`config.mk`:
```
export PLATFORM = ihp-sg13g2
export DESIGN_NAME = mac_accumulator_flat
export DESIGN_NICKNAME = d
export VERILOG_FILES = /design/src/rtl/mac_accumulator_if.sv /design/src/rtl/mac_accumulator.sv /design/src/flat_wrapper.sv
export SDC_FILE = /design/constraint.sdc
export NUM_CORES = 1
export LEC_CHECK = 0
export ABC_AREA = 1
export BUFFER_PORTS_ARGS = -buffer_cell sg13g2_buf_2
export CORE_MARGIN = 35
export CORE_UTILIZATION = 51
export DETAILED_ROUTE_END_ITERATION = 8
export GPL_ROUTABILITY_DRIVEN = 0
export HOLD_SLACK_MARGIN = 0.06
export PLACE_DENSITY = 0.78
export SKIP_LAST_GASP = 1
export SLEW_MARGIN = 10
export SYNTH_ARGS = -nofsm -noshare
export SYNTH_HDL_FRONTEND = slang
export SYNTH_SLANG_ARGS = --single-unit
```
`constraint.sdc`:
```
create_clock -name clk -period 2.68 [get_ports clk]
set_input_delay 0.804 -clock clk [delete_from_list [all_inputs] [get_ports clk]]
set_output_delay 0.804 -clock clk [all_outputs]
set_load 0.01 [all_outputs]
```
`src/rtl/mac_accumulator_if.sv`:
```
// Operand stream into the MAC sequencer: one a/b pair per valid/ready transfer.
interface mac_accumulator_if #(
  parameter int OPW = 4
);
  logic           in_valid;
  logic           in_ready;
  logic [OPW-1:0] a;
  logic [OPW-1:0] b;

  modport master (output in_valid, output a, output b, input in_ready);
  modport slave  (input in_valid, input a, input b, output in_ready);
endinterface

```
`src/rtl/mac_accumulator.sv`:
```
// Sequences operand pairs through the start/done multiplier and accumulates
// LEN products into a dot-product result with sticky carry-out detection.
module mac_accumulator #(
  parameter int OPW   = 4,
  parameter int ACC_W = 16,
  parameter int LEN   = 4
) (
  input  logic                       clk,
  input  logic                       rst,
  mac_accumulator_if.slave           in_if,
  input  logic                       clear,
  output logic                       mult_start,
  output logic [OPW-1:0]             mult_a,
  output logic [OPW-1:0]             mult_b,
  input  logic                       mult_done,
  input  logic [2*OPW-1:0]           mult_out,
  output logic [ACC_W-1:0]           acc_out,
  output logic [$clog2(LEN+1)-1:0]   count,
  output logic [ACC_W-1:0]           res,
  output logic                       res_valid,
  output logic                       overflow
);

  localparam int CNT_W = $clog2(LEN+1);
  localparam int SUM_W = ACC_W + 1;

  typedef enum logic [1:0] {IDLE, START, WAIT_BUSY, WAIT_DONE} state_t;

  state_t             state;
  state_t             state_next;
  logic               transfer;
  logic               accumulate;
  logic               group_done;
  logic [SUM_W-1:0]   sum;
  logic [ACC_W-1:0]   acc_next;
  logic               carry;

  assign sum        = SUM_W'(acc_out) + SUM_W'(mult_out);
  assign acc_next   = sum[ACC_W-1:0];
  assign carry      = sum[ACC_W];
  assign group_done = accumulate && (count == CNT_W'(LEN-1));

  always_ff @(posedge clk or posedge rst) begin
    if (rst) state <= IDLE;
    else     state <= state_next;
  end

  // Accumulate fires only on done returning high after it was seen low,
  // so the product sampled always belongs to the pair currently held.
  always_comb begin
    state_next     = state;
    in_if.in_ready = 1'b0;
    mult_start     = 1'b0;
    transfer       = 1'b0;
    accumulate     = 1'b0;
    case (state)
      IDLE: begin
        in_if.in_ready = mult_done & ~clear;
        transfer       = in_if.in_valid & mult_done & ~clear;
        if (transfer) state_next = START;
      end
      START: begin
        mult_start = 1'b1;
        state_next = WAIT_BUSY;
      end
      WAIT_BUSY: begin
        if (!mult_done) state_next = WAIT_DONE;
      end
      WAIT_DONE: begin
        if (mult_done) begin
          accumulate = ~clear;
          state_next = IDLE;
        end
      end
      default: state_next = IDLE;
    endcase
    if (clear) state_next = IDLE;
  end

  always_ff @(posedge clk or posedge rst) begin
    if (rst) begin
      mult_a    <= '0;
      mult_b    <= '0;
      acc_out   <= '0;
      count     <= '0;
      res       <= '0;
      res_valid <= 1'b0;
      overflow  <= 1'b0;
    end else begin
      res_valid <= 1'b0;
      if (transfer) begin
        mult_a <= in_if.a;
        mult_b <= in_if.b;
      end
      if (clear) begin
        acc_out  <= '0;
        count    <= '0;
        overflow <= 1'b0;
      end else if (accumulate) begin
        if (group_done) begin
          res       <= acc_next;
          res_valid <= 1'b1;
          acc_out   <= '0;
          count     <= '0;
        end else begin
          acc_out <= acc_next;
          count   <= count + CNT_W'(1);
        end
        overflow <= overflow | carry;
      end else if (res_valid) begin
        // Overflow describes the finished group only through its result cycle.
        overflow <= 1'b0;
      end
    end
  end

endmodule

```
`src/flat_wrapper.sv`:
```
// flat-port wrapper written by rule: the top's interface ports become plain ports
module mac_accumulator_flat 
#(
  parameter int OPW   = 4,
  parameter int ACC_W = 16,
  parameter int LEN   = 4
)
  (clk, rst, clear, mult_start, mult_a, mult_b, mult_done, mult_out, acc_out, count, res, res_valid, overflow, in_if_in_valid, in_if_a, in_if_b, in_if_in_ready);
  mac_accumulator_if #(.OPW(OPW)) in_if_i ();
  input  logic clk;
  input  logic rst;
  input  logic clear;
  output logic mult_start;
  output logic [OPW-1:0] mult_a;
  output logic [OPW-1:0] mult_b;
  input  logic mult_done;
  input  logic [2*OPW-1:0] mult_out;
  output logic [ACC_W-1:0] acc_out;
  output logic [$clog2(LEN+1)-1:0] count;
  output logic [ACC_W-1:0] res;
  output logic res_valid;
  output logic overflow;
  input wire logic [$bits(in_if_i.in_valid)-1:0] in_if_in_valid;
  input wire logic [$bits(in_if_i.a)-1:0] in_if_a;
  input wire logic [$bits(in_if_i.b)-1:0] in_if_b;
  output wire logic [$bits(in_if_i.in_ready)-1:0] in_if_in_ready;
  assign in_if_i.in_valid = in_if_in_valid;
  assign in_if_i.a = in_if_a;
  assign in_if_i.b = in_if_b;
  assign in_if_in_ready = in_if_i.in_ready;
  mac_accumulator #(.OPW(OPW), .ACC_W(ACC_W), .LEN(LEN)) u_core (.clk(clk), .rst(rst), .in_if(in_if_i), .clear(clear), .mult_start(mult_start), .mult_a(mult_a), .mult_b(mult_b), .mult_done(mult_done), .mult_out(mult_out), .acc_out(acc_out), .count(count), .res(res), .res_valid(res_valid), .overflow(overflow));
endmodule
```
## After elaboration in Yosys (flattened, before gate mapping)

Index checks and enable logic that the tools add are counted.

| word-level totals | value |
|---|---|
| logic and storage cells | 50 |
| register bits after elaboration | 47 |
| output and inout port bits | 47 |

| cells by class | value |
|---|---|
| $add $sub $neg | 2 |
| bitwise operators | 5 |
| reduce and logical (&&, ||, !) cells | 6 |
| equality and inequality tests | 7 |
| multiplexer cells | 22 |

Operators with widths:

| kind | number |
|---|---|
| 16-bit 2-to-1 mux | 3 |
| 16-bit by 8-bit adder with 17-bit output | 1 |
| 1-bit 2-to-1 mux | 11 |
| 3-bit 2-to-1 mux | 3 |
| 2-bit 2-to-1 mux | 4 |
| 2-bit case mux with 4 select lines | 1 |
| 3-bit inequality test (second input constant) | 2 |
| 3-bit AND reduction | 2 |
| 2-bit equality test (second input constant) | 2 |
| 3-bit by 1-bit adder with 3-bit output (second input constant) | 1 |
| 1-bit bitwise AND | 3 |
| 3-bit by 2-bit equality test with 1-bit output (second input constant) | 1 |
| 3-bit by 2-bit inequality test with 1-bit output (second input constant) | 1 |
| 3-bit nonzero test | 1 |
| 2-bit by 1-bit equality test with 1-bit output (second input constant) | 1 |
| 2-bit zero test | 1 |
| 2-bit nonzero test | 1 |
| 1-bit logical AND | 1 |
| 1-bit NOT | 1 |
| 1-bit bitwise OR | 1 |

## Longest topological paths before layout

Gate-level depths: netlist of run 1.

| logic depth | value |
|---|---|
| depth in word-level cells | 7 |
| mapped depth | 16 |
| gate-level depth less buffers | 16 |

## Worst setup path after synthesis of run 1

OpenSTA, ideal clock, no wires.

| path | value |
|---|---|
| kind | in2reg |
| start point | input port mult_out[0] |
| end point | register u_core.overflow |
| setup time | 0.118 ns |
| stages | 16 |
| data arrival time | 2.045 ns |
| slack | 0.517 ns |
| buffers on the path | 0 |
| data required time | 2.562 ns |
| path through | nand2_2 -> o21ai_1 -> nand2_1 -> nand2_2 -> nand2_2 -> nand2_2 -> nand3_1 -> nand2_1 -> nand2_2 -> nand2_2 -> nand3_1 -> nor3_2 -> nand3_1 -> nand2_1 -> nand2_1 -> nand2_1 |

| on the way | value |
|---|---|
| longest elaborated chain between the ends | 4 |

Ends and longest elaborated chain:

| item | RTL line | RTL |
|---|---|---|
| start: declaration | flat_wrapper.sv:17 | `input logic [2*OPW-1:0] mult_out;` |
| 16-bit by 8-bit adder with 17-bit output | mac_accumulator.sv:38 | `assign sum = SUM_W'(acc_out) + SUM_W'(mult_out);` |
| 1-bit bitwise OR | mac_accumulator.sv:109 | `overflow <= overflow \| carry;` |
| 1-bit 2-to-1 mux | mac_accumulator.sv:99 | `end else if (accumulate) begin` |
| 1-bit 2-to-1 mux | mac_accumulator.sv:95 | `if (clear) begin` |
| end signal: assignment | mac_accumulator.sv:109 |  |
| end: declaration | mac_accumulator.sv:21 | `output logic overflow` |

Every way passes these cells.
A chain may end at the register's enable or synchronous reset.

## Worst setup path in the final report of run 1

| path | value |
|---|---|
| start point | input port mult_out[0] |
| end point | register u_core.acc_out[13] |

| on the way | value |
|---|---|
| longest elaborated chain between the ends | 4 |

Ends and longest elaborated chain:

| item | RTL line | RTL |
|---|---|---|
| 16-bit by 8-bit adder with 17-bit output | mac_accumulator.sv:38 |  |
| 16-bit 2-to-1 mux | mac_accumulator.sv:100 | `if (group_done) begin` |
| 16-bit 2-to-1 mux | mac_accumulator.sv:99 |  |
| 16-bit 2-to-1 mux | mac_accumulator.sv:95 |  |
| end signal: assignment | mac_accumulator.sv:106 | `acc_out <= acc_next;` |
| end: declaration | mac_accumulator.sv:17 | `output logic [ACC_W-1:0] acc_out,` |

Every way passes these cells. The select of a mux whose other input is x is not followed.

==> reports/results.tsv, run 1 <==
stage	metric	value	unit
clock_network	htreeDepth	3	
clock_network	cts.path.max_buffers	2	
cells_and_area	multiInputGateArea	1528	um^2
sta	worst_slew_pin_slew	257.2	ps
worst_setup_path	endpoint_kind	flop	
sta	slew_headroom	89.74	%
grt	gr-usage-metal3	7.223	%
worst_setup_path	crit_slowest_cell	nor3_2	
worst_setup_path	slowest_delay	260	ps
floorplan	fp.dieW	159.1	um
clock_network	cts_resized	0	
grt	grt_use_metal4	0	%
placement	portBuffers	67	
grt	grtUsagemetal2	12.12	%
clock_network	cts_tree	done	
worst_setup_path	path_cells	buf_2 > nand2_2 > o21ai_1 > nand2_1 > nand2_2 > nand2_2 > nand2_2 > nand3_1 > nand2_1 > nand2_2 > nand2_2 > nand3_1 > nor3_2 > nand2_1 > nand2_1 > nand3_1 > nand2_1	
yosys	synth_top_area_share	56.88	%
grt	grt_pass1_wl	13390	um
cells_and_area	nNetsFinal	352	
floorplan	design.core.area	7385	um^2
placement	placed_area	4734	um^2
sta	skew	5.335	ps
grt	overflow	0	
grt	busiest_layer	Metal2	
yosys	yosys.area.top_type	dfrbpq_1	
floorplan	rows	22	
yosys	synth.distinct_cells	19	
route	wl_per_cell	27.09	um
route	drc	0	
cells_and_area	n_fill_cell	389	
sta	final-setup-viol-count	0	
sta	maxSlewViolCount	0	
yosys	syn_nets	263	
worst_hold_path	hold_class	reg2reg	
power_and_ir_drop	max-vdd-ir-drop	2317	uV
route	wl_metal2	5137	um
clock_network	cts_inserted_buffers	9	
cells_and_area	drive_above_1_share	25.45	%
route	finalWirelength	8940	um
worst_setup_path	cp.arrival	2450	ps
yosys	synth_cells	242	
cells_and_area	final_cell_area	4870	um^2
clock_network	cts_hold_buf	0	
clock_network	clk_latency	230	ps
grt	grt_max_degree	9	
route	wl_metal3	3749	um
sta	rsz0062_at_grt	false	
yosys	syn-cell-area	4048	um^2
sta	fmax	427.0	MHz
clock_network	clock_sinks	47	
cells_and_area	register_area	2302	um^2
route	ant_nets	0	
yosys	syn_avg_cell_area	16.73	um^2
grt	grtUsageTotal	4.709	%
worst_setup_path	cp.required	2790	ps
sta	finalCritPeriodShare	87.39	%
worst_setup_path	cp-start-kind	primary input	
yosys	ys_seq_area_share	56.88	%
run	maxCapViolCount	0	
route	vias	1778	
floorplan	initial_core_util	54.82	%
power_and_ir_drop	cellLeakagePower	179.9	nW
sta	final_hold_viol_count	0	
clock_network	post_cts.repair.setup_buffers	0	
grt	grt_pass1_vias	1899	
run_status	status	completed	
yosys	ys_ff_latch	47	
worst_setup_path	cpLargestDelayFamily	simple AND/OR/NAND/NOR gates	
sta	period_needed	2342	ps
grt	antenna_found_initial	0	
route	drtIter0Drc	101	
cells_and_area	synthToLayoutAreaGrowth	20.30	%
sta	whs	297.0	ps
clock_network	cts-root-buf	buf_4	
placement	dp_hpwl	7480	um
yosys	synth_area_leaders	dfrbpq_1, nand2_1, mux2_1, inv_1, o21ai_1	
worst_setup_path	cpMostUsedCell	nand2_2	
sta	drv_fanout	0	
route	viasPerCell	5.388	
worst_setup_path	path_buf_inv	1	
floorplan	pin_count	68	
worst_setup_path	path_class	in2reg	
floorplan	tapCellCount	0	
sta	fin_setup_tns	0	ps
route	metal4_length	53	um
worst_setup_path	cp_max_fo	7	
power_and_ir_drop	pwr_density_cell	280.1	nW/um^2
route	drtPass1Iterations	4	
floorplan	die-area	25310	um^2
clock_network	clk_pin_slew	40	ps
yosys	ys_warn_count	1	
floorplan	die_y	159.1	um
cells_and_area	n_antenna_cell	0	
## cell usage after synthesis
master,number
a21oi_1,8
buf_1,4
buf_2,1
dfrbpq_1,47
inv_1,33
mux2_1,14
nand2_1,55
nand2_2,7
nand3_1,12
nand3b_1,1
nand4_1,1
nor2_1,18
nor2b_1,2
nor3_1,3
nor3_2,1
nor4_1,1
o21ai_1,19
xnor2_1,4
xor2_1,11
## registers in the layout, indices dropped and copies added (netlist names)
| register | flops |
|---|---|
| u_core.mult_a | 4 |
| u_core.acc_out | 16 |
| u_core.mult_b | 4 |
| u_core.state | 2 |
| u_core.res | 16 |
| u_core.overflow | 1 |
| u_core.count | 3 |
| u_core.res_valid | 1 |
## worst paths after layout
| path | from | to | slack [ps] | cells after the start |
|---|---|---|---|---|
| max in group asynchronous | rst | u_core.res_valid | 1250 | 4 |
| setup / recovery | mult_out[0] | u_core.acc_out[13] | 340 | 17 |
| hold / removal | u_core.res[14] | u_core.res[14] | 300 | 2 |
| setup reg to reg | u_core.acc_out[0] | u_core.acc_out[13] | 740 | 16 |
| min in group asynchronous | rst | u_core.mult_a[1] | 910 | 2 |
| hold reg to reg | u_core.res[14] | u_core.res[14] | 300 | 2 |
## worst register-to-register path, stage by stage (launching register included)
cell      delay [ps]
dfrbpq_1         230
nand2_2           80
o21ai_1          160
nand2_1          110
nand2_2           60
nand2_2           50
nand2_2           50
nand3_1           70
nand2_1           80
nand2_2           60
nand2_2           40
nand3_1          190
nor3_2           260
nand2_1          150
nand2_1           80
nand3_1           90
nand2_1           40
## kinds of logic (layout without fill, tap and decap cells)
logic type,count (synthesis),count (layout),synth area share (%)
AOI/OAI and AO/OA,27,27,6.051
xor gates and xnor gates,15,15,5.379
buffers and inverters,38,126,5.379
DFF,47,47,56.88
muxes,14,14,6.275
and+or+nand+nor,101,101,20.04
## metrics by stage
step	std cells	util (%)	worst slack [ps]	power, mW
4_1_cts	330	65.95	351.5	1.373
5_1_grt	330	65.95	154.5	1.402
3_3_place_gp	320	64.10	258.4	1.105
6_report	330	65.95	337.9	1.364
2_1_floorplan	242	-	516.6	1.055
3_5_place_dp	320	64.10	118.0	1.108
## where the power goes
group	internal [mW]	switching, mW	total, mW
registers	0.986	0.0111	0.997
logic	0.0471	0.0485	0.0956
clock network	0.125	0.146	0.271
total	1.16	0.206	1.36
## metal layers
| metal | vias up | part of all wire (%) |
|---|---|---|
| Metal1 | 976 | - |
| Metal2 | 788 | 57 |
| Metal3 | 14 | 42 |
| Metal4 | 0 | 0.59 |
| Metal5 | - | 0 |
## placed cells by master, fill, tap and decap left out, drive strengths merged
master | netlist | final
a21oi | 8 | 8
inv | 33 | 34
nor2b | 2 | 2
xnor2 | 4 | 4
mux2 | 14 | 14
dfrbpq | 47 | 47
nor2 | 18 | 18
o21ai | 19 | 19
buf | 5 | 92
nand3 | 12 | 12
nor4 | 1 | 1
nand2 | 62 | 62
nand3b | 1 | 1
xor2 | 11 | 11
nand4 | 1 | 1
nor3 | 4 | 4
## cell type report
class / instances / share of cell area (%)
sequential: 47 / 47.28
multi-input combinational: 157 / 31.37
clock inverter: 1 / 0.1118
clock buffer: 9 / 2.683
inverter: 33 / 3.689
timing repair buffer: 83 / 14.87
Power figures use the tool's default switching activity.
==> run 2, diff against run 1 <==
--- a/config.mk
+++ b/config.mk
@@ -7,7 +7,6 @@
 export LEC_CHECK = 0
 export ABC_AREA = 1
 export BUFFER_PORTS_ARGS = -buffer_cell sg13g2_buf_2
-export CORE_MARGIN = 35
 export CORE_UTILIZATION = 51
 export DETAILED_ROUTE_END_ITERATION = 8
 export GPL_ROUTABILITY_DRIVEN = 0
==> constraint.sdc (replaced) <==
create_clock -name clk -period 2.79 [get_ports clk]
set_input_delay 0.837 -clock clk [delete_from_list [all_inputs] [get_ports clk]]
set_output_delay 0.837 -clock clk [all_outputs]
set_load 0.01 [all_outputs]
==> run 2 against run 1 <==
  * Via count up 1.6%
  * Sequential share of layout area up 0.053 points
  * Non-clock buffer count decreased by 1
  * Cell count is 0.30% lower
  * Combinational power fell by 6.3%
  * Power decreased by 4.2%
  * Largest cell class unchanged
==> reports/results.tsv, run 2 (same netlist as run 1, synthesis figures left out) <==
stage	metric	value	unit	change
run_status	status	completed		unchanged
floorplan	die-area	15400	um^2	was 25310 um^2
clock_network	post_cts.repair.setup_buffers	0		unchanged
sta	drv_fanout	0		unchanged
route	viasPerCell	5.492		was 5.388
route	metal4_length	124	um	was 53 um
grt	grtUsageTotal	7.073	%	was 4.709%
worst_hold_path	hold_class	reg2reg		unchanged
worst_setup_path	cp.arrival	2410	ps	was 2450 ps
sta	final_hold_viol_count	0		unchanged
sta	final-setup-viol-count	0		unchanged
power_and_ir_drop	cellLeakagePower	201.7	nW	was 179.9 nW
cells_and_area	n_antenna_cell	0		unchanged
sta	worst_slack	490.9	ps	was 337.9 ps
grt	antenna_found_initial	0		unchanged
sta	period_needed	2299	ps	
sta	fin_setup_tns	0	ps	unchanged
cells_and_area	n_fill_cell	410		was 389
clock_network	cts_resized	0		unchanged
worst_setup_path	endpoint_kind	flop		unchanged
run	maxCapViolCount	0		unchanged
cells_and_area	register_area	2302	um^2	unchanged
clock_network	clk_pin_slew	40	ps	about the same
placement	dpl_worst_slack	268.6	ps	was 118.0 ps
worst_setup_path	cp-start-kind	primary input		unchanged
route	wl_per_cell	23.11	um	was 27.09 um
cells_and_area	layout_commonest_cell	buf_2		unchanged
power_and_ir_drop	max-vdd-ir-drop	4237	uV	was 2317 uV
worst_setup_path	cp_max_fo	7		unchanged
cells_and_area	drive_above_1_share	25.84	%	was 25.45%
grt	grt_max_degree	9		unchanged
floorplan	initial_core_util	52.43	%	was 54.82%
route	finalWirelength	7603	um	was 8940 um
cells_and_area	layout_common_cells	buf_2, nand2_1, dfrbpq_1, inv_1, o21ai_1		unchanged
grt	overflow	0		unchanged
clock_network	clock_sinks	47		unchanged
worst_setup_path	cp.required	2900	ps	was 2790 ps
floorplan	fp.dieW	124.1	um	was 159.1 um
route	drc	0		unchanged
route	wl_metal2	4409	um	was 5137 um
sta	fmax	435.0	MHz	
sta	worst_slew_pin_slew	285.9	ps	was 257.2 ps
clock_network	cts_inserted_buffers	9		unchanged
cells_and_area	synthToLayoutAreaGrowth	20.17	%	was 20.30%
placement	portBuffers	67		unchanged
grt	grt_pass1_wl	11990	um	was 13390 um
route	wl_metal3	3069	um	was 3749 um
floorplan	die_y	124.1	um	was 159.1 um
route	drtIter0Drc	119		was 101
cells_and_area	multiInputGateArea	1528	um^2	unchanged
sta	skew	7.545	ps	was 5.335 ps
cells_and_area	nNetsFinal	351		was 352
sta	maxSlewViolCount	0		unchanged
power_and_ir_drop	pwr_density_cell	268.7	nW/um^2	was 280.1 nW/um^2
sta	rsz0062_at_grt	false		unchanged
floorplan	pin_count	68		unchanged
clock_network	cts.path.max_buffers	2		unchanged
placement	dp_hpwl	6103	um	was 7480 um
grt	grt_pass1_vias	1837		was 1899
sta	finalCritPeriodShare	82.40	%	
floorplan	design.core.area	7720	um^2	was 7385 um^2
clock_network	cts_tree	done		unchanged
floorplan	tapCellCount	0		unchanged
clock_network	cts-root-buf	buf_4		unchanged
route	drtPass1Iterations	5		was 4
floorplan	rows	23		was 22
worst_setup_path	path_class	in2reg		unchanged
route	vias	1807		was 1778
clock_network	cts_hold_buf	0		unchanged
clock_network	htreeDepth	3		unchanged
cells_and_area	reg.largest.list	u_core.acc_out x16, u_core.res x16		unchanged
sta	slew_headroom	88.60	%	was 89.74%
clock_network	clk_latency	230	ps	about the same
route	ant_nets	0		unchanged
[run 2: cell count changes in the layout (fill, tap and decap cells not counted), sizes merged]
| cell | previous run | this run |
|---|---|---|
| buf | 92 | 91 |
[run 2: final cells by class]
type / count / area share (%)
clock buffers: 9 / 2.686
inverters: 33 / 3.693
flip-flops and latches: 47 / 47.33
clock inverters: 1 / 0.1119
repair buffers: 82 / 14.77
multi-input cells: 157 / 31.41
[run 2: power by group]
| part | switching (mW) | internal [mW] | total [mW] |
|---|---|---|---|
| Clock | 0.140 | 0.120 | 0.260 |
| Sequential | 0.0102 | 0.947 | 0.958 |
| Combinational | 0.0445 | 0.0451 | 0.0896 |
| Total | 0.195 | 1.11 | 1.31 |
[run 2: routing by layer]
metal / GRT usage [%] / vias to the layer above / part of all wire [%]
Metal2: 19.36 / 799 / 58
Metal4: 0 / 0 / 1.6
Metal5: 0 / - / 0
Metal1: - / 981 / -
Metal3: 10.13 / 27 / 40
[run 2: path summary, 6_finish.rpt]
kind | startpoint | to | slack [ps] | cells past startpoint
max in group asynchronous | rst | u_core.acc_out[7] | 1290 | 5
min in group asynchronous | rst | u_core.acc_out[14] | 890 | 2
min | u_core.res[13] | u_core.res[13] | 300 | 2
min reg2reg | u_core.res[13] | u_core.res[13] | 300 | 2
max reg2reg | u_core.acc_out[0] | u_core.res[13] | 920 | 16
max | mult_out[0] | u_core.res[13] | 490 | 17
[run 2: critical path: stages]
cell	delay [ps]
buf_2	70
nand2_2	60
o21ai_1	150
nand2_1	90
nand2_2	50
nand2_2	50
nand2_2	50
nand3_1	70
nand2_1	70
nand2_2	60
nand2_2	40
nand3_1	180
nor3_2	240
nand2_1	150
nand2_1	80
nand3_1	90
nand2_1	50
[run 2: per-stage QoR]
stage / hold WS [ps] / power [mW] / utilization [%] / instances / instance area, um^2
3_3_place_gp: 286.1 / 1.058 / 61.25 / 319 / 4728
3_5_place_dp: 286.0 / 1.061 / 61.25 / 319 / 4728
2_1_floorplan: 297.7 / 1.013 / - / 242 / 4048
4_1_cts: 298.9 / 1.319 / 63.01 / 329 / 4864
6_report: 300.0 / 1.307 / 63.01 / 329 / 4864
5_1_grt: 315.7 / 1.352 / 63.01 / 329 / 4864
==> run 3, diff against run 2 <==
==> constraint.sdc (replaced) <==
create_clock -name clk -period 2.4 [get_ports clk]
set_input_delay 0.72 -clock clk [delete_from_list [all_inputs] [get_ports clk]]
set_output_delay 0.72 -clock clk [all_outputs]
set_load 0.01 [all_outputs]
==> run 3 against run 2 <==
  * Clock-buffer cell count is the same
  * Worst setup slack got worse by 200 ps
  * Clock power rose by 18%
  * Cell area rose by 0.11%
  * Sequential share of layout area fell by 0.053 points
  * Clock skew fell by 4.0 ps
  * Sequential power is 16% higher
  * Non-clock buffer count rose by 1
  * Global-route usage up 0.22 points
  * Flip-flop and latch count did not move
  * Largest cell class unchanged
  * Largest power group unchanged
==> reports/results.tsv, run 3 (same netlist as run 1, synthesis figures left out) <==
stage	metric	value	unit	change
clock_network	cts_hold_buf	0		unchanged
cells_and_area	n_antenna_cell	0		unchanged
sta	period_needed	2107	ps	
grt	antenna_found_initial	0		unchanged
cells_and_area	nNetsFinal	352		was 351
floorplan	pin_count	68		unchanged
sta	rsz0062_at_grt	false		unchanged
sta	worst_slew_pin_slew	335.1	ps	was 285.9 ps
worst_setup_path	cp-start-kind	primary input		unchanged
floorplan	design.core.area	7720	um^2	unchanged
route	vias	1844		was 1807
floorplan	initial_core_util	52.43	%	unchanged
clock_network	cts_tree	done		unchanged
worst_setup_path	slowest_delay	230	ps	was 240 ps
grt	grtUsageTotal	7.290	%	was 7.073%
cells_and_area	final_cell_area	4870	um^2	was 4864 um^2
clock_network	cts_resized	0		unchanged
cells_and_area	synthToLayoutAreaGrowth	20.30	%	was 20.17%
sta	fin_setup_tns	0	ps	unchanged
sta	final_hold_viol_count	0		unchanged
sta	final-setup-viol-count	0		unchanged
grt	grt_pass1_vias	1933		was 1837
grt	grt_max_degree	9		unchanged
route	drtIter0Drc	101		was 119
worst_setup_path	path_cells	buf_2 > nand2_2 > o21ai_1 > nand2_1 > nand2_2 > nand2_2 > nand2_2 > nand3_1 > nand2_1 > nand2_2 > nand2_2 > nand3_1 > nor3_2 > nand2_1 > nand2_1 > nand3_1 > nand2_1		unchanged
clock_network	cts-root-buf	buf_4		unchanged
run	maxCapViolCount	0		unchanged
floorplan	fp.dieW	124.1	um	unchanged
worst_setup_path	cpMostUsedCell	nand2_2		unchanged
sta	finalCritPeriodShare	87.81	%	
route	drtPass1Iterations	4		was 5
floorplan	die_y	124.1	um	unchanged
clock_network	clk_pin_slew	40	ps	about the same
clock_network	cts.path.max_buffers	2		unchanged
sta	slew_headroom	86.64	%	was 88.60%
cells_and_area	drive_above_1_share	25.45	%	was 25.84%
worst_setup_path	cp.arrival	2220	ps	was 2410 ps
clock_network	htreeDepth	3		unchanged
power_and_ir_drop	max-vdd-ir-drop	1823	uV	was 4237 uV
run_status	status	completed		unchanged
grt	grt_pass1_wl	12380	um	was 11990 um
worst_setup_path	path_class	in2reg		unchanged
placement	dp_hpwl	6366	um	was 6103 um
sta	skew	3.504	ps	was 7.545 ps
cells_and_area	layout_commonest_cell	buf_2		unchanged
floorplan	die-area	15400	um^2	unchanged
placement	dp.cells	320		was 319
placement	placed_area	4734	um^2	was 4728 um^2
sta	drv_fanout	0		unchanged
worst_setup_path	endpoint_kind	flop		unchanged
sta	worst_slack	292.7	ps	was 490.9 ps
clock_network	cts_inserted_buffers	9		unchanged
cells_and_area	finalNonFillerCells	330		was 329
sta	fmax	474.5	MHz	
cells_and_area	reg.largest.list	u_core.acc_out x16, u_core.res x16		unchanged
worst_setup_path	crit_slowest_cell	nor3_2		unchanged
route	viasPerCell	5.588		was 5.492
floorplan	rows	23		unchanged
power_and_ir_drop	pwr_density_cell	312.9	nW/um^2	was 268.7 nW/um^2
route	wl_per_cell	23.89	um	was 23.11 um
floorplan	tapCellCount	0		unchanged
route	ant_nets	0		unchanged
power_and_ir_drop	cellLeakagePower	198.9	nW	was 201.7 nW
worst_hold_path	hold_class	reg2reg		unchanged
route	finalWirelength	7884	um	was 7603 um
clock_network	clk_latency	230	ps	about the same
cells_and_area	layout_common_cells	buf_2, nand2_1, dfrbpq_1, inv_1, o21ai_1		unchanged
placement	dpl_worst_slack	50.95	ps	was 268.6 ps
route	drc	0		unchanged
grt	overflow	0		unchanged
clock_network	post_cts.repair.setup_buffers	0		unchanged
clock_network	clock_sinks	47		unchanged
worst_setup_path	cp_max_fo	7		unchanged
placement	portBuffers	67		unchanged
power_and_ir_drop	power.total	1.524	mW	was 1.307 mW
worst_setup_path	cp.required	2520	ps	was 2900 ps
sta	maxSlewViolCount	0		unchanged
-- run 3: changes by cell type in the layout (fill, tap and decap cells not counted) --
cell / before / now
buf_1: 14 / 16
buf_2: 68 / 67
-- run 3: worst paths after layout --
path	start	endpoint	cells after the start	slack [ps]
worst max-delay path	mult_out[0]	u_core.res[13]	17	290
worst min-delay path	u_core.res[14]	u_core.res[14]	2	300
worst max register to register	u_core.acc_out[0]	u_core.res[13]	16	600
worst min register to register	u_core.res[14]	u_core.res[14]	2	300
max in group asynchronous	rst	u_core.count[1]	4	1120
min in group asynchronous	rst	u_core.res[14]	2	830
-- run 3: power breakdown --
part	internal (mW)	total (mW)	switching [mW]
Combinational	0.0521	0.104	0.0520
Clock	0.139	0.307	0.167
Sequential	1.10	1.11	0.0121
Total	1.29	1.52	0.231
-- run 3: layout make-up --
class	instances	area [um^2]
flip-flops and latches	47	2302
repair buffers	83	723.9
clock inverters	1	5.443
inverters	33	179.6
fillers	430	2850
clock buffers	9	130.6
multi-input cells	157	1528
-- run 3: stage by stage --
stage	util [%]	hold WS (ps)
2_1_floorplan	-	297.7
3_5_place_dp	61.32	287.6
3_3_place_gp	61.32	287.7
6_report	63.08	301.0
4_1_cts	63.08	307.8
5_1_grt	63.08	331.8
-- run 3: worst max-delay path: cells and delay by family --
family	cells	cell delay [ps]
simple gates	15	1250
buf+inv	1	70
compound gates	1	170
-- run 3: routing by layer --
metal	wire length [um]	global-route usage [%]	vias to the layer above
Metal4	178	0.2744	0
Metal5	0	0	-
Metal3	3130	9.995	34
Metal1	-	-	981
Metal2	4575	20.27	829
